--- config.mk ---
export PLATFORM = ihp-sg13g2
export DESIGN_NAME = ascii_string_rx_flat
export DESIGN_NICKNAME = d
export VERILOG_FILES = /design/src/rtl/ascii_string_pkg.sv /design/src/rtl/ascii_string_rx_if.sv /design/src/rtl/string_shift_buf.sv /design/src/rtl/ascii_string_rx.sv /design/src/flat_wrapper.sv
export SDC_FILE = /design/constraint.sdc
export NUM_CORES = 1
export LEC_CHECK = 0
export BUFFER_PORTS_ARGS = -buffer_cell sg13g2_buf_2
export CAP_MARGIN = 10
export CORE_ASPECT_RATIO = 0.5
export CORE_MARGIN = 17
export CORE_UTILIZATION = 35
export DETAILED_ROUTE_END_ITERATION = 7
export HOLD_SLACK_MARGIN = 0.05
export PLACE_DENSITY = 0.61
export SETUP_SLACK_MARGIN = 0.05
export SYNTH_ARGS = -nofsm -noshare
export SYNTH_HDL_FRONTEND = slang
export SYNTH_SLANG_ARGS = --single-unit
--- constraint.sdc ---
create_clock -name clk -period 4.6 [get_ports clk]
set_input_delay 0.23 -clock clk [delete_from_list [all_inputs] [get_ports clk]]
set_output_delay 0.23 -clock clk [all_outputs]
set_load 0.02 [all_outputs]
--- src/rtl/ascii_string_pkg.sv ---
// Shared types, character constants and byte classifiers for the ASCII string receiver.
package ascii_string_pkg;

    typedef enum logic [2:0] {
        StCollect = 3'd0,
        StEsc     = 3'd1,
        StOct     = 3'd2,
        StReplay  = 3'd3,
        StDone    = 3'd4
    } state_e;

    localparam logic [7:0] CH_NUL = 8'h00;
    localparam logic [7:0] CH_LF  = 8'h0A;
    localparam logic [7:0] CH_TAB = 8'h09;
    localparam logic [7:0] CH_BSL = 8'h5C;
    localparam logic [7:0] CH_DQ  = 8'h22;
    localparam logic [7:0] CH_N   = 8'h6E;
    localparam logic [7:0] CH_T   = 8'h74;

    function automatic logic is_octal(input logic [7:0] b);
        return (b >= 8'h30) && (b <= 8'h37);
    endfunction

    function automatic logic is_term(input logic [7:0] b);
        return (b == CH_NUL) || (b == CH_LF);
    endfunction

endpackage

--- src/rtl/ascii_string_rx_if.sv ---
// Character-stream input and packed-string output handshakes of the ASCII string receiver.
interface ascii_string_rx_if #(
    parameter int unsigned MAX_CHARS = 14,
    parameter int unsigned LEN_W     = $clog2(MAX_CHARS + 1)
);
    logic                   in_valid;
    logic [7:0]             in_data;
    logic                   in_ready;
    logic                   str_valid;
    logic                   str_ready;
    logic [8*MAX_CHARS-1:0] str_data;
    logic [LEN_W-1:0]       str_len;
    logic                   str_ovf;

    modport master (
        output in_valid, in_data, str_ready,
        input  in_ready, str_valid, str_data, str_len, str_ovf
    );

    modport slave (
        input  in_valid, in_data, str_ready,
        output in_ready, str_valid, str_data, str_len, str_ovf
    );
endinterface

--- src/rtl/string_shift_buf.sv ---
// Right-justified packed character buffer with length counter and sticky overflow flag.
module string_shift_buf #(
    parameter int unsigned MAX_CHARS = 14,
    parameter int unsigned LEN_W     = $clog2(MAX_CHARS + 1)
) (
    input  logic                   clk,
    input  logic                   nrst,
    input  logic                   push,
    input  logic [7:0]             ch,
    input  logic                   clear,
    output logic [8*MAX_CHARS-1:0] data,
    output logic [LEN_W-1:0]       len,
    output logic                   ovf
);

    logic [8*MAX_CHARS-1:0] data_q;
    logic [LEN_W-1:0]       len_q;
    logic                   ovf_q;

    always_ff @(posedge clk) begin
        if (!nrst || clear) begin
            data_q <= '0;
            len_q  <= '0;
            ovf_q  <= 1'b0;
        end else if (push) begin
            // A full buffer keeps its contents; the dropped char only raises ovf.
            if (len_q < LEN_W'(MAX_CHARS)) begin
                data_q <= {data_q[8*MAX_CHARS-9:0], ch};
                len_q  <= len_q + LEN_W'(1);
            end else begin
                ovf_q  <= 1'b1;
            end
        end
    end

    assign data = data_q;
    assign len  = len_q;
    assign ovf  = ovf_q;

endmodule

--- src/rtl/ascii_string_rx.sv ---
// Byte-serial ASCII string receiver: escape/octal decoding FSM feeding a packed string buffer.
module ascii_string_rx
    import ascii_string_pkg::*;
#(
    parameter int unsigned MAX_CHARS = 14,
    parameter int unsigned LEN_W     = $clog2(MAX_CHARS + 1)
) (
    input logic             clk,
    input logic             nrst,
    ascii_string_rx_if.slave bus
);

    state_e     state_q, state_d;
    logic [7:0] acc_q, acc_d;
    logic [1:0] cnt_q, cnt_d;
    logic [7:0] pend_q, pend_d;
    logic       in_ready_q;
    logic       str_valid_q;

    logic       fire;
    logic [7:0] cur;
    logic [7:0] acc_next;
    logic       push;
    logic [7:0] ch;
    logic       clear;

    logic [8*MAX_CHARS-1:0] buf_data;
    logic [LEN_W-1:0]       buf_len;
    logic                   buf_ovf;

    always_comb begin
        state_d  = state_q;
        acc_d    = acc_q;
        cnt_d    = cnt_q;
        pend_d   = pend_q;
        push     = 1'b0;
        ch       = 8'h00;
        clear    = 1'b0;
        fire     = bus.in_valid && in_ready_q;
        cur      = (state_q == StReplay) ? pend_q : bus.in_data;
        acc_next = {acc_q[4:0], 3'b000} + {5'b00000, bus.in_data[2:0]};
        case (state_q)
            // Replay re-runs the byte that ended an octal escape through the collect rules.
            StCollect, StReplay: begin
                if (fire || state_q == StReplay) begin
                    if (is_term(cur)) begin
                        state_d = StDone;
                    end else if (cur == CH_BSL) begin
                        state_d = StEsc;
                    end else begin
                        push    = 1'b1;
                        ch      = cur;
                        state_d = StCollect;
                    end
                end
            end
            StEsc: begin
                if (fire) begin
                    if (is_term(bus.in_data)) begin
                        state_d = StDone;
                    end else if (is_octal(bus.in_data)) begin
                        acc_d   = {5'b00000, bus.in_data[2:0]};
                        cnt_d   = 2'd1;
                        state_d = StOct;
                    end else begin
                        push    = 1'b1;
                        state_d = StCollect;
                        case (bus.in_data)
                            CH_N:    ch = CH_LF;
                            CH_T:    ch = CH_TAB;
                            default: ch = bus.in_data;
                        endcase
                    end
                end
            end
            StOct: begin
                if (fire) begin
                    if (is_term(bus.in_data)) begin
                        push    = 1'b1;
                        ch      = acc_q;
                        state_d = StDone;
                    end else if (is_octal(bus.in_data)) begin
                        if (cnt_q == 2'd2) begin
                            push    = 1'b1;
                            ch      = acc_next;
                            cnt_d   = 2'd0;
                            state_d = StCollect;
                        end else begin
                            acc_d = acc_next;
                            cnt_d = cnt_q + 2'd1;
                        end
                    end else begin
                        push    = 1'b1;
                        ch      = acc_q;
                        pend_d  = bus.in_data;
                        state_d = StReplay;
                    end
                end
            end
            StDone: begin
                if (bus.str_ready) begin
                    clear   = 1'b1;
                    state_d = StCollect;
                end
            end
            default: state_d = StCollect;
        endcase
    end

    // Handshake outputs are registered from the next state so they read 0 throughout reset.
    always_ff @(posedge clk) begin
        if (!nrst) begin
            state_q     <= StCollect;
            acc_q       <= 8'h00;
            cnt_q       <= 2'd0;
            pend_q      <= 8'h00;
            in_ready_q  <= 1'b0;
            str_valid_q <= 1'b0;
        end else begin
            state_q     <= state_d;
            acc_q       <= acc_d;
            cnt_q       <= cnt_d;
            pend_q      <= pend_d;
            in_ready_q  <= (state_d == StCollect) || (state_d == StEsc) || (state_d == StOct);
            str_valid_q <= (state_d == StDone);
        end
    end

    string_shift_buf #(
        .MAX_CHARS(MAX_CHARS),
        .LEN_W    (LEN_W)
    ) u_buf (
        .clk  (clk),
        .nrst (nrst),
        .push (push),
        .ch   (ch),
        .clear(clear),
        .data (buf_data),
        .len  (buf_len),
        .ovf  (buf_ovf)
    );

    assign bus.in_ready  = in_ready_q;
    assign bus.str_valid = str_valid_q;
    assign bus.str_data  = buf_data;
    assign bus.str_len   = buf_len;
    assign bus.str_ovf   = buf_ovf;

endmodule

--- src/flat_wrapper.sv ---
// flat-port wrapper written by rule: the top's interface ports become plain ports
module ascii_string_rx_flat import ascii_string_pkg::*;
#(
    parameter int unsigned MAX_CHARS = 14,
    parameter int unsigned LEN_W     = $clog2(MAX_CHARS + 1)
)
  (clk, nrst, bus_in_valid, bus_in_data, bus_str_ready, bus_in_ready, bus_str_valid, bus_str_data, bus_str_len, bus_str_ovf);
  ascii_string_rx_if #(.MAX_CHARS(MAX_CHARS), .LEN_W(LEN_W)) bus_i ();
  input logic clk;
  input logic nrst;
  input wire logic [$bits(bus_i.in_valid)-1:0] bus_in_valid;
  input wire logic [$bits(bus_i.in_data)-1:0] bus_in_data;
  input wire logic [$bits(bus_i.str_ready)-1:0] bus_str_ready;
  output wire logic [$bits(bus_i.in_ready)-1:0] bus_in_ready;
  output wire logic [$bits(bus_i.str_valid)-1:0] bus_str_valid;
  output wire logic [$bits(bus_i.str_data)-1:0] bus_str_data;
  output wire logic [$bits(bus_i.str_len)-1:0] bus_str_len;
  output wire logic [$bits(bus_i.str_ovf)-1:0] bus_str_ovf;
  assign bus_i.in_valid = bus_in_valid;
  assign bus_i.in_data = bus_in_data;
  assign bus_i.str_ready = bus_str_ready;
  assign bus_in_ready = bus_i.in_ready;
  assign bus_str_valid = bus_i.str_valid;
  assign bus_str_data = bus_i.str_data;
  assign bus_str_len = bus_i.str_len;
  assign bus_str_ovf = bus_i.str_ovf;
  ascii_string_rx #(.MAX_CHARS(MAX_CHARS), .LEN_W(LEN_W)) u_core (.clk(clk), .nrst(nrst), .bus(bus_i));
endmodule
**Yosys cells after proc, flatten, opt, wreduce, memory -nomap -nowiden**

Cells that the tools add are included.

- Register bits: 140
- Input port bits: 12
- Logic and storage cells: 112
- Output and inout bits: 119

- Magnitude comparators: 3
- Equality and inequality tests: 20
- Bitwise logic cells: 3
- Reduce and logical (&&, ||, !) cells: 20
- Muxes and demuxes: 54
- Add/subtract/negate cells: 3

Operator list:

| cell | number |
|---|---|
| $mux 8 | 18 |
| $pmux 8 s2 | 2 |
| $mux 3 | 9 |
| $eq 8x7->1 const B | 3 |
| $pmux 8 s3 | 1 |
| $eq 8x4->1 const B | 2 |
| $logic_not 8->1 | 2 |
| $mux 2 | 8 |
| $mux 1 | 13 |
| $pmux 3 s4 | 1 |
| $eq 3x2->1 const B | 3 |
| $add 8x3->8 | 1 |
| $ge 8x6->1 const B | 1 |
| $le 8x6->1 const B | 1 |
| $ne 2x1->1 const B | 4 |
| $reduce_and 8->1 | 1 |
| $reduce_and 7->1 | 1 |
| $eq 3x1->1 const B | 2 |
| $eq 3x3->1 const B | 2 |
| $logic_not 3->1 | 2 |
| $logic_or 1x1->1 | 6 |
| $ne 2x2->1 const B | 3 |
| $add 4x1->4 const B | 1 |
| $lt 4x4->1 const B | 1 |
| 11 further kinds | 15 |

**Longest topological paths before layout**

Gate-level depths: netlist of the first run.

- Depth in word-level cells: 10
- Mapped depth: 11
- Depth with buffers taken out: 6

**Modules after synthesis**

A second synthesis of the first run with hierarchy kept.

- Cells, all modules: 769
- Area total of the unflattened synthesis: 12804.1 um^2

By module, submodules not included:

| module | cells an instance | seq. area each (um^2) | instances | area each (um^2) |
|---|---|---|---|---|
| string_shift_buf | 538 | 5731.7 | 1 | 9696.2 |
| ascii_string_rx | 231 | 1077.8 | 1 | 3108.0 |

**Least setup slack after synthesis of the first run**

OpenSTA, ideal clock, no wires.

- Path kind: in2reg
- From: in bus_in_data[4]
- To: reg u_core.u_buf.data_q[41], in the netlist u_core.u_buf.data[41]
- Setup time: 117 ps
- Stages: 10
- Path slack: 3030 ps
- Arrival: 1452 ps
- Path through: buf_8 or3_1 nor3_2 a221oi_1 a221oi_1 buf_8 buf_16 buf_16 mux2_1 and2_1

- Cells in the longest elaborated chain, start to end: 7

RTL lines:

| element | line | RTL |
|---|---|---|
| from (decl) | flat_wrapper.sv:12 | `input wire logic [$bits(bus_i.in_data)-1:0] bus_in_data;` |
| $ge 8x6->1 (tied with other cells) | ascii_string_pkg.sv:21 | `return (b >= 8'h30) && (b <= 8'h37);` |
| $logic_and 1x1->1 (tied with other cells) | ascii_string_pkg.sv:21 |  |
| $mux 1 (tied with other cells) | ascii_string_rx.sv:82 | `end else if (is_octal(bus.in_data)) begin` |
| $mux 1 (on tied branches) | ascii_string_rx.sv:78, ascii_string_rx.sv:46, ascii_string_rx.sv:59 |  |
| $mux 1 (on tied branches) | ascii_string_rx.sv:77, ascii_string_rx.sv:45, ascii_string_rx.sv:58 |  |
| $pmux 1 s3 * | ascii_string_rx.sv:42 | `case (state_q)` |
| $reduce_and 2->1 (no line) * | n/a |  |
| to (signal assigned) | string_shift_buf.sv:28 | `data_q <= {data_q[8*MAX_CHARS-9:0], ch};` |
| to (decl) | string_shift_buf.sv:16 | `logic [8*MAX_CHARS-1:0] data_q;` |

Mark *: on every way between the ends. The rest lies on a longest branch, timed or not.
A chain may end at the register's enable or synchronous reset.

**Worst setup path in the final report of the first run**

- From: reg u_core.state_q[1]
- To: reg u_core.u_buf.data_q[43], in the netlist u_core.u_buf.data[43]

- Cells in the longest elaborated chain, start to end: 8

RTL lines:

| element | line | RTL |
|---|---|---|
| from (decl) | ascii_string_rx.sv:13 | `state_e state_q, state_d;` |
| from (signal assigned) | ascii_string_rx.sv:113 | `state_q <= StCollect;` |
| from (signal assigned) | ascii_string_rx.sv:120 | `state_q <= state_d;` |
| $eq 3x2->1 | ascii_string_rx.sv:40, ascii_string_rx.sv:42, ascii_string_rx.sv:45 |  |
| $mux 8 | ascii_string_rx.sv:40 | `cur = (state_q == StReplay) ? pend_q : bus.in_data;` |
| $eq 8x7->1 (tied with other cells) | ascii_string_rx.sv:48 | `end else if (cur == CH_BSL) begin` |
| $mux 1 / $logic_or 1x1->1 (equally long branches) | ascii_string_rx.sv:48, ascii_string_pkg.sv:25 |  |
| $mux 1 | ascii_string_rx.sv:46 | `if (is_term(cur)) begin` |
| $mux 1 | ascii_string_rx.sv:45 | `if (fire \|\| state_q == StReplay) begin` |
| $pmux 1 s3 | ascii_string_rx.sv:42 |  |
| $reduce_and 2->1 (no line) | n/a |  |

Several ways; a longest one is shown, not always the timed one.

==> results.sh, run 1 <==
export IMPL_status="complete, but fails checks"
export IMPL_violations="max-fanout violations"
export IMPL_cts_buffers=49
export IMPL_drv_slew=0
export IMPL_drt_total_wl_um=24900
export IMPL_cts_clk_slew_worst_paths_ps=30
export IMPL_ys_flop_type="dfrbpq_1"
export IMPL_wl_metal3_um=9250
export IMPL_worst_ep_arrival_time_ps=2790
export IMPL_wl_metal2_um=15300
export IMPL_tns_ps=0
export IMPL_cp_end_kind="register"
export IMPL_min_path_type="input pin to register"
export IMPL_use_metal4=0
export IMPL_cellInternalPower_w=0.00275
export IMPL_core_area_sq_um=35600
export IMPL_cts_sinks=139
export IMPL_drv_fanout=1
export IMPL_crit_path_start_kind="register"
export IMPL_dp_hpwl_um=19500
export IMPL_final_util=0.452
export IMPL_power_share_clock=0.453
export IMPL_final_nets=976
export IMPL_share_comb_of_total_power=0.042
export IMPL_taps=0
export IMPL_metal2_usage=0.181
export IMPL_crit_type="register to register"
export IMPL_die_area_sq_um=51400
export IMPL_gp_congestion=0.474
export IMPL_synth_cells=644
export IMPL_rows=35
export IMPL_port_buffers=130
export IMPL_area_growth_pct=26.2
export IMPL_postSynthAreaPerCell_sq_um=19.8
export IMPL_placedCellCount=913
export IMPL_viasPerCell=5.34
export IMPL_cts_resized=0
export IMPL_dr_wl_metal4_um=396
export IMPL_cts_tree="done"
export IMPL_rsz0062_at_grt="false"
export IMPL_p_per_area_nw_per_um2=204
export IMPL_grt_metal3_usage=0.0910
export IMPL_drcViolationCount=0
export IMPL_pre_cts_slack_ps=1910
export IMPL_yosysWarnings=1
export IMPL_detail_route_antenna_nets=0
export IMPL_n_antenna_cell=0
export IMPL_via_count=5194
export IMPL_worst_slack_ps=2060
export IMPL_multi_input_area_sq_um=5100
export IMPL_hold_violations=0
export IMPL_final_cell_area_sq_um=16100
export IMPL_grt_ovfl_total=0
export IMPL_clock_root_buffer="buf_8"
export IMPL_insertion_delay_ps=370
export IMPL_ys_types=33
export IMPL_die_y_um=169
export IMPL_yosysSeqAreaShare=0.534
export IMPL_peakVddDrop_uv=4630
export IMPL_seqCellArea_sq_um=6810
export IMPL_drt_pass1_iter_count=4
export IMPL_clockBufferDepth=3
export IMPL_worstPathMaxFanout=8
export IMPL_period_needed_ps=2540
export IMPL_initial_utilization=0.358
export IMPL_place_area_sq_um=14500
export IMPL_tightest_slew_ps=469
export IMPL_p_leak_nw=1310
export IMPL_grt_pass1_wl_um=39400
export IMPL_antenna_found_initial=0
export IMPL_first_global_vias=5505
export IMPL_min_period_over_period=0.553
export IMPL_setup_viol_count_final=0
export IMPL_fp_dieW_um=304
export IMPL_syn_area_sq_um=12800
export IMPL_cts_setup_buffers=0
export IMPL_drt_iter0_drc=297
export IMPL_rrSetupSlack_ps=2060
export IMPL_power_switching_w=0.000535
export IMPL_finalClockSkew_ps=7.50
export IMPL_timing_fmax_mhz=393
export IMPL_seq_power_share=0.505
export IMPL_switching_share=0.163
export IMPL_io_pins=131
export IMPL_grt_max_degree=17
export IMPL_drive_gt1_frac=0.189
export IMPL_holdBufCountCts=0
export IMPL_top_usage_layer="Metal2"
export IMPL_finalNonFillerCells=973
export IMPL_cts_max_level=5
export IMPL_num_fill_cells=2133
export IMPL_relSlewSlack=0.813
export IMPL_avgRoutedWirePerCell_um=25.6
export IMPL_ys_ff_latch=139
export IMPL_drv_cap=0
export IMPL_required_ps=4850
export IMPL_grtUsageTotal=0.0654
## flip-flops by register name, summed over array words and instances, names as in the netlist
name                  flops
u_core.acc_q              8
u_core.bus.in_ready       1
u_core.bus.str_valid      1
u_core.cnt_q              2
u_core.pend_q             8
u_core.state_q            2
u_core.u_buf.data       112
u_core.u_buf.len          4
u_core.u_buf.ovf          1
## worst paths after layout
path                                        start                     to  depth (start not counted)
worst min-delay path                         nrst       u_core.pend_q[7]                          2
worst max register to register  u_core.state_q[1]  u_core.u_buf.data[43]                         10
worst max-delay path            u_core.state_q[1]  u_core.u_buf.data[43]                         10
worst min register to register    u_core.acc_q[6]        u_core.acc_q[6]                          2
## final cells by class
class,instances,area share
clock inverter,11,0.00372
tie,139,0.0626
clock buffer,49,0.0934
timing repair buffer,179,0.0954
inverter,15,0.00507
multi-input combinational,441,0.317
sequential,139,0.423
## power by group through the flow
stage / clock network [W] / registers, W / logic (W)
after detailed placement: 0 / 0.00167 / 0.000138
after CTS: 0.00151 / 0.00166 / 0.000139
after floorplan: 0 / 0.00168 / 0.000129
final: 0.00149 / 0.00166 / 0.000139
after global placement: 0 / 0.00167 / 0.000138
after global routing: 0.00158 / 0.00166 / 0.000154
## synthesized netlist by cell type, types with 2 or more instances
| cell type | instances | area (sq um) |
|---|---|---|
| dfrbpq_1 | 139 | 6810 |
| and2_1 | 113 | 1030 |
| mux2_1 | 107 | 1940 |
| a21oi_1 | 35 | 318 |
| nand2_1 | 31 | 225 |
| buf_1 | 24 | 174 |
| nor2_1 | 20 | 145 |
| nand2b_1 | 16 | 145 |
| nand3_1 | 16 | 145 |
| o21ai_1 | 16 | 145 |
| inv_1 | 15 | 81.6 |
| a221oi_1 | 12 | 174 |
| buf_8 | 12 | 283 |
| nor3_1 | 12 | 109 |
| nor2b_1 | 11 | 99.8 |
| a21o_1 | 9 | 114 |
| or2_1 | 9 | 81.6 |
| nand3b_1 | 6 | 76.2 |
| nor4_1 | 6 | 65.3 |
| buf_16 | 5 | 227 |
| buf_2 | 5 | 45.4 |
| and3_1 | 3 | 38.1 |
| nand4_1 | 3 | 32.7 |
| or3_1 | 3 | 38.1 |
| or4_1 | 3 | 43.5 |
| xor2_1 | 3 | 43.5 |
| a22oi_1 | 2 | 21.7 |
| buf_4 | 2 | 29.0 |
| nor3_2 | 2 | 32.7 |
## worst max-delay path, cell delays in order (launching register included)
cell and delay (ps):
dfrbpq_1 240, nand3b_1 250, or4_1 250, a21o_1 150
a221oi_1 400, buf_1 240, buf_2 170, buf_1 180
buf_1 240, mux2_1 210, and2_1 80
## metrics by stage
stage,power (W),hold slack [ps]
6_report,0.00329,84.6
5_1_grt,0.00339,72.7
4_1_cts,0.00331,72.2
3_5_place_dp,0.00181,295
3_3_place_gp,0.00181,295
2_1_floorplan,0.00181,278
## cell families (layout without fill, tap and decap cells)
family,after synthesis,after routing,synth area share
other,1,139,0.000569
XOR/XNOR,3,3,0.00341
buffers and inverters,63,254,0.0658
multiplexers,107,107,0.152
AND/OR/NAND/NOR,257,257,0.184
flip-flops,139,139,0.534
AO/OA/AOI/OAI,74,74,0.0606
## placed cells by master, fill, tap and decap left out, drive strengths merged
cell	netlist	routed
a21o	9	9
a21oi	35	35
a221oi	12	12
a22oi	2	2
and2	113	113
and3	3	3
and4	1	1
buf	48	228
dfrbpq	139	139
inv	15	26
mux2	107	107
nand2	31	31
nand2b	17	17
nand3	16	16
nand3b	6	6
nand4	3	3
nor2	20	20
nor2b	12	12
nor3	14	14
nor4	6	6
o21ai	16	16
or2	9	9
or3	3	3
or4	3	3
tiehi	1	139
xor2	3	3
## layer usage
| layer | vias to the layer above | part of all wire |
|---|---|---|
| Metal1 | 2819 | - |
| Metal5 | - | 0 |
| Metal3 | 87 | 0.37 |
| Metal2 | 2288 | 0.61 |
| Metal4 | 0 | 0.016 |
(Power assumes the default switching activity.)
==> run 2, diff against run 1 <==
--- a/config.mk
+++ b/config.mk
@@ -5,6 +5,7 @@
 export SDC_FILE = /design/constraint.sdc
 export NUM_CORES = 1
 export LEC_CHECK = 0
+export ABC_AREA = 1
 export BUFFER_PORTS_ARGS = -buffer_cell sg13g2_buf_2
 export CAP_MARGIN = 10
 export CORE_ASPECT_RATIO = 0.5
@@ -12,7 +13,7 @@
 export CORE_UTILIZATION = 35
 export DETAILED_ROUTE_END_ITERATION = 7
 export HOLD_SLACK_MARGIN = 0.05
-export PLACE_DENSITY = 0.61
+export PLACE_DENSITY = 0.6
 export SETUP_SLACK_MARGIN = 0.05
 export SYNTH_ARGS = -nofsm -noshare
 export SYNTH_HDL_FRONTEND = slang
==> constraint.sdc (replaced) <==
create_clock -name clk -period 2.39 [get_ports clk]
set_input_delay 0.1195 -clock clk [delete_from_list [all_inputs] [get_ports clk]]
set_output_delay 0.1195 -clock clk [all_outputs]
set_load 0.02 [all_outputs]
==> results.sh, run 2 <==
export IMPL_status="complete, but fails checks"
export IMPL_violations="max-fanout violations"
export IMPL_detail_route_antenna_nets=0
export IMPL_port_buffers=130
export IMPL_worst_ep_arrival_time_ps=2110
export IMPL_p_per_area_nw_per_um2=425
export IMPL_synth_compound_area_frac=0.0438
export IMPL_insertion_delay_ps=290
export IMPL_yosysTopAreaCellShare=0.470
export IMPL_die_area_sq_um=57200
export IMPL_synth_area_leaders="dfrbpq_1 (47%), nor2_1 (9.4%), nand3_1 (7.6%), nand2_1 (6.0%), inv_1 (5.5%)"
export IMPL_grt_pass1_wl_um=46500
export IMPL_yosysWarnings=1
export IMPL_synth_cells=1020
export IMPL_synth_comb_area_leader="simple AND/OR/NAND/NOR gates"
export IMPL_grtUsageTotal=0.0691
export IMPL_core_area_sq_um=40100
export IMPL_hold_violations=0
export IMPL_die_y_um=178
export IMPL_final_nets=1381
export IMPL_rsz0062_at_grt="false"
export IMPL_synth_xor_area_frac=0.00200
export IMPL_worstPathMaxFanout=8
export IMPL_rows=37
export IMPL_drt_pass1_iter_count=4
export IMPL_ys_types=31
export IMPL_setup_viol_count_final=0
export IMPL_drive_gt1_frac=0.237
export IMPL_cp_end_kind="register"
export IMPL_drcViolationCount=0
export IMPL_largest_reg_flops=112
export IMPL_via_count=6858
export IMPL_drv_cap=0
export IMPL_mostFrequentLayoutCell="nor2_1"
export IMPL_period_needed_ps=1950
export IMPL_peakVddDrop_uv=7660
export IMPL_crit_path_start_kind="register"
export IMPL_tns_ps=0
export IMPL_min_path_type="input pin to register"
export IMPL_grt_max_degree=17
export IMPL_taps=0
export IMPL_clock_root_buffer="buf_16"
export IMPL_postSynthAreaPerCell_sq_um=14.2
export IMPL_n_antenna_cell=0
export IMPL_ys_flop_type="dfrbpq_1"
export IMPL_finalClockSkew_ps=8.54
export IMPL_p_leak_nw=1460
export IMPL_ys_ff_latch=139
export IMPL_tightest_slew_ps=421
export IMPL_final_util=0.464
export IMPL_final_cell_mix="nor2_1 (187), inv_1 (158), dfrbpq_1 (139), tiehi (139), buf_2 (131)"
export IMPL_grt_ovfl_total=0
export IMPL_synth_common_cells="nor2_1 (187), inv_1 (147), dfrbpq_1 (139), nand3_1 (121), nand2_1 (119)"
export IMPL_viasPerCell=4.98
export IMPL_cts_tree="done"
export IMPL_crit_type="register to register"
export IMPL_avgRoutedWirePerCell_um=21.4
export IMPL_synth_mux_area_frac=0
export IMPL_fp_dieW_um=322
export IMPL_clockBufferDepth=3
export IMPL_dp_hpwl_um=23300
export IMPL_yosys_area_top_type="dfrbpq_1"
export IMPL_timing_fmax_mhz=512
export IMPL_area_growth_pct=28.5
export IMPL_syn_area_sq_um=14500
export IMPL_cts_max_level=5
export IMPL_drt_iter0_drc=293
export IMPL_cts_buffers=49
export IMPL_synth_most_common_cell="nor2_1"
export IMPL_drv_fanout=1
export IMPL_drt_total_wl_um=29500
export IMPL_initial_utilization=0.361
export IMPL_cts_clk_slew_worst_paths_ps=20
export IMPL_totalPowerFinal_w=0.00792
export IMPL_antenna_found_initial=0
export IMPL_io_pins=131
export IMPL_first_global_vias=7068
export IMPL_cts_setup_buffers=0
export IMPL_required_ps=2550
export IMPL_relSlewSlack=0.832
export IMPL_synth_simple_area_share=0.354
export IMPL_min_period_over_period=0.818
export IMPL_drv_slew=0
export IMPL_yosysSeqAreaShare=0.470
export IMPL_gp_congestion=0.455
export IMPL_cts_sinks=139
-- run 2: cell count changes in the layout (fill, tap and decap cells not counted), sizes merged, moves of 6 or more --
cell | before | now
nor2 | 20 | 250
nand2 | 31 | 192
inv | 26 | 162
and2 | 113 | 2
mux2 | 107 | 0
nand3 | 16 | 121
buf | 228 | 268
nand2b | 17 | 2
a221oi | 12 | 1
o21ai | 16 | 26
a21o | 9 | 0
or2 | 9 | 1
nand3b | 6 | 0
-- run 2: path summary, 6_finish.rpt --
kind	from	endpoint	slack, ps	depth (start not counted)
setup / recovery	u_core.state_q[0]	u_core.u_buf.data[80]	440	15
hold / removal	bus_in_data[6]	u_core.pend_q[6]	90	3
setup reg to reg	u_core.state_q[0]	u_core.u_buf.data[80]	440	15
hold reg to reg	u_core.pend_q[7]	u_core.pend_q[7]	290	2
-- run 2: final cells by class --
type | count | area [sq um]
Sequential cell | 139 | 6810
Timing Repair Buffer | 224 | 1910
Inverter | 151 | 829
Fill cell | 2444 | 21500
Tie cell | 139 | 1010
Clock buffer | 49 | 2220
Multi-Input combinational cell | 665 | 5790
Clock inverter | 11 | 59.9
-- run 2: repair_timing --
item / CTS / global route
gates resized for setup: 0 / 0
hold buffers: 5 / 0
hold endpoints to repair: 5 / 0
-- run 2: logic make-up after synthesis --
logic type	after synthesis
and+or+nand+nor	596
buffers and inverters	215
DFF	139
AOI/OAI and AO/OA	67
xor gates and xnor gates	2
other	1
-- run 2: metal layers --
metal / wire length, um / global-route usage
Metal4: 333 / 0
Metal5: 0 / 0
Metal2: 17700 / 0.185
Metal3: 11500 / 0.101
-- run 2: per-stage QoR --
| stage | std cells | area, sq um | worst slack [ps] | hold slack, ps |
|---|---|---|---|---|
| 3_3_place_gp | 1313 | 16300 | 527 | 284 |
| 2_1_floorplan | 1158 | 15500 | 965 | 260 |
| 3_5_place_dp | 1313 | 16300 | 427 | 289 |
| 5_1_grt | 1378 | 18600 | 252 | 55.5 |
| 6_report | 1378 | 18600 | 436 | 85.6 |
| 4_1_cts | 1378 | 18600 | 432 | 53.7 |
-- run 2: power breakdown --
part | switching [W] | internal (W) | total, W
Sequential | 0.0000643 | 0.00330 | 0.00337
Clock | 0.00104 | 0.00298 | 0.00402
Combinational | 0.000342 | 0.000192 | 0.000534
Total | 0.00144 | 0.00647 | 0.00792
-- run 2: worst max-delay path, stage by stage (launching register included) --
cell and delay [ps]:
dfrbpq_1 240, nand3_1 200, buf_1 210, nand2_2 60, nand2_2 70, inv_2 40, nand2_2 50, nor2_2 60
nand3_1 100, nand2_2 70, nand2_2 150, buf_1 200, buf_1 170, nand3_1 60, nand2_1 60, nor2_1 80
==> run 3, diff against run 2 <==
==> constraint.sdc (replaced) <==
create_clock -name clk -period 2 [get_ports clk]
set_input_delay 0.1 -clock clk [delete_from_list [all_inputs] [get_ports clk]]
set_output_delay 0.1 -clock clk [all_outputs]
set_load 0.02 [all_outputs]
==> results.sh, run 3 (same netlist as run 2, synthesis figures left out) <==
export IMPL_gp_congestion=0.460
export IMPL_finalClockSkew_ps=7.37
export IMPL_max_stage_delay_ps=220
export IMPL_antenna_found_initial=0
export IMPL_required_ps=2160
export IMPL_drive_gt1_frac=0.249
export IMPL_relSlewSlack=0.895
export IMPL_p_leak_nw=1450
export IMPL_worstPathMaxFanout=7
export IMPL_grtUsageTotal=0.0689
export IMPL_clockBufferDepth=3
export IMPL_dp_hpwl_um=23000
export IMPL_first_global_vias=7197
export IMPL_detail_route_antenna_nets=0
export IMPL_drv_slew=0
export IMPL_viasPerCell=5.06
export IMPL_rows=37
export IMPL_cp_common_cell="nand2_1"
export IMPL_cts_buffers=49
export IMPL_cp_end_kind="register"
export IMPL_place_area_sq_um=16300
export IMPL_path_buf_inv=5
export IMPL_multi_input_area_sq_um=5790
export IMPL_final_cell_mix="nor2_1 (187), inv_1 (158), buf_2 (141)"
export IMPL_final_cell_area_sq_um=18800
export IMPL_crit_chain="inv_2, nand3_1, buf_4, buf_2, nand2_1, nand2_1, nand2_1, nor2_2, nand3_1, nand2_2, nand2_2, buf_2, buf_1, nand3_1, nand2_1, nor2_1"
export IMPL_via_count=7035
export IMPL_min_period_over_period=0.890
export IMPL_drv_cap=0
export IMPL_clock_root_buffer="buf_16"
export IMPL_seqCellArea_sq_um=6810
export IMPL_hold_violations=0
export IMPL_drv_fanout=1
export IMPL_crit_type="register to register"
export IMPL_largest_reg_flops=112
export IMPL_drt_iter0_drc=314
export IMPL_initial_utilization=0.361
export IMPL_rsz0062_at_grt="true"
export IMPL_worst_ep_arrival_time_ps=1940
export IMPL_tightest_slew_ps=263
export IMPL_grt_pass1_wl_um=46800
export IMPL_crit_path_start_kind="register"
export IMPL_final_nets=1392
export IMPL_drt_total_wl_um=29600
export IMPL_peakVddDrop_uv=28400
export IMPL_tns_ps=0
export IMPL_status="complete, but fails checks"
export IMPL_io_pins=131
export IMPL_grt_ovfl_total=0
export IMPL_core_area_sq_um=40100
export IMPL_drt_pass1_iter_count=5
export IMPL_port_buffers=130
export IMPL_grt_max_degree=17
export IMPL_num_fill_cells=2428
export IMPL_period_needed_ps=1780
export IMPL_cts_tree="done"
export IMPL_cts_clk_slew_worst_paths_ps=20
export IMPL_timing_fmax_mhz=562
export IMPL_mostFrequentLayoutCell="nor2_1"
export IMPL_drcViolationCount=0
export IMPL_cts_sinks=139
export IMPL_p_per_area_nw_per_um2=502
export IMPL_slowest_stage="dfrbpq_1"
export IMPL_min_path_type="input pin to register"
export IMPL_final_util=0.469
export IMPL_setup_viol_count_final=0
export IMPL_cts_max_level=5
export IMPL_insertion_delay_ps=290
export IMPL_n_antenna_cell=0
export IMPL_totalPowerFinal_w=0.00947
export IMPL_die_area_sq_um=57200
export IMPL_taps=0
export IMPL_cp_top_family="simple AND/OR/NAND/NOR gates"
export IMPL_avgRoutedWirePerCell_um=21.3
export IMPL_area_growth_pct=30.0
export IMPL_violations="max-fanout violations"
export IMPL_die_y_um=178
export IMPL_fp_dieW_um=322
run 3: changes by cell type in the layout (fill, tap and decap cells not counted):
cell           before  now
buf_1              88   78
buf_2             131  141
buf_4               0    6
buf_8               0    3
dfrbpq_1          139  138
dfrbpq_2            0    1
dlygate4sd3_1       5    7
run 3: area by class of cell:
cell class,count,area share
tie,139,0.0535
clock buffer,49,0.118
multi-input combinational,665,0.307
sequential,139,0.362
clock inverter,11,0.00318
timing repair buffer,235,0.112
inverter,151,0.0440
run 3: metrics by stage:
stage / setup slack (ps) / std cells / hold WS, ps
4_1_cts: 70.1 / 1382 / 51.4
6_report: 220 / 1389 / 77.9
3_5_place_dp: 87.0 / 1315 / 286
5_1_grt: 18.6 / 1389 / 75.3
2_1_floorplan: 575 / 1158 / 241
3_3_place_gp: 150 / 1315 / 280
run 3: worst register-to-register path: stages (launching register included):
cell and delay, ps:
dfrbpq_1 220, inv_2 60, nand3_1 50, buf_4 110, buf_2 120, nand2_1 60, nand2_1 60, nand2_1 80
nor2_2 90, nand3_1 100, nand2_2 60, nand2_2 150, buf_2 150, buf_1 140, nand3_1 60, nand2_1 60
nor2_1 70
run 3: worst paths after layout:
| path | start | endpoint | slack [ps] | depth (start not counted) |
|---|---|---|---|---|
| min reg2reg | u_core.pend_q[6] | u_core.pend_q[6] | 290 | 2 |
| min | bus_in_data[1] | u_core.acc_q[1] | 80 | 3 |
| max reg2reg | u_core.bus.str_valid | u_core.u_buf.data[89] | 220 | 16 |
| max | u_core.bus.str_valid | u_core.u_buf.data[89] | 220 | 16 |
run 3: routing by layer:
metal	wire [um]	track usage	vias to the layer above
Metal4	759	0	0
Metal1	-	-	3823
Metal3	11400	0.101	129
Metal5	0	0	-
Metal2	17400	0.183	3083
run 3: timing repair:
action / in CTS / in global routing
hold buffers: 7 / 0
endpoints found under the setup margin: 0 / 107
resized for setup: 0 / 8
setup buffers: 0 / 7
hold endpoints to repair: 7 / 0
run 3: power breakdown:
group	internal (W)	switching (W)
Clock	0.00356	0.00123
Combinational	0.000242	0.000413
Sequential	0.00395	0.0000764
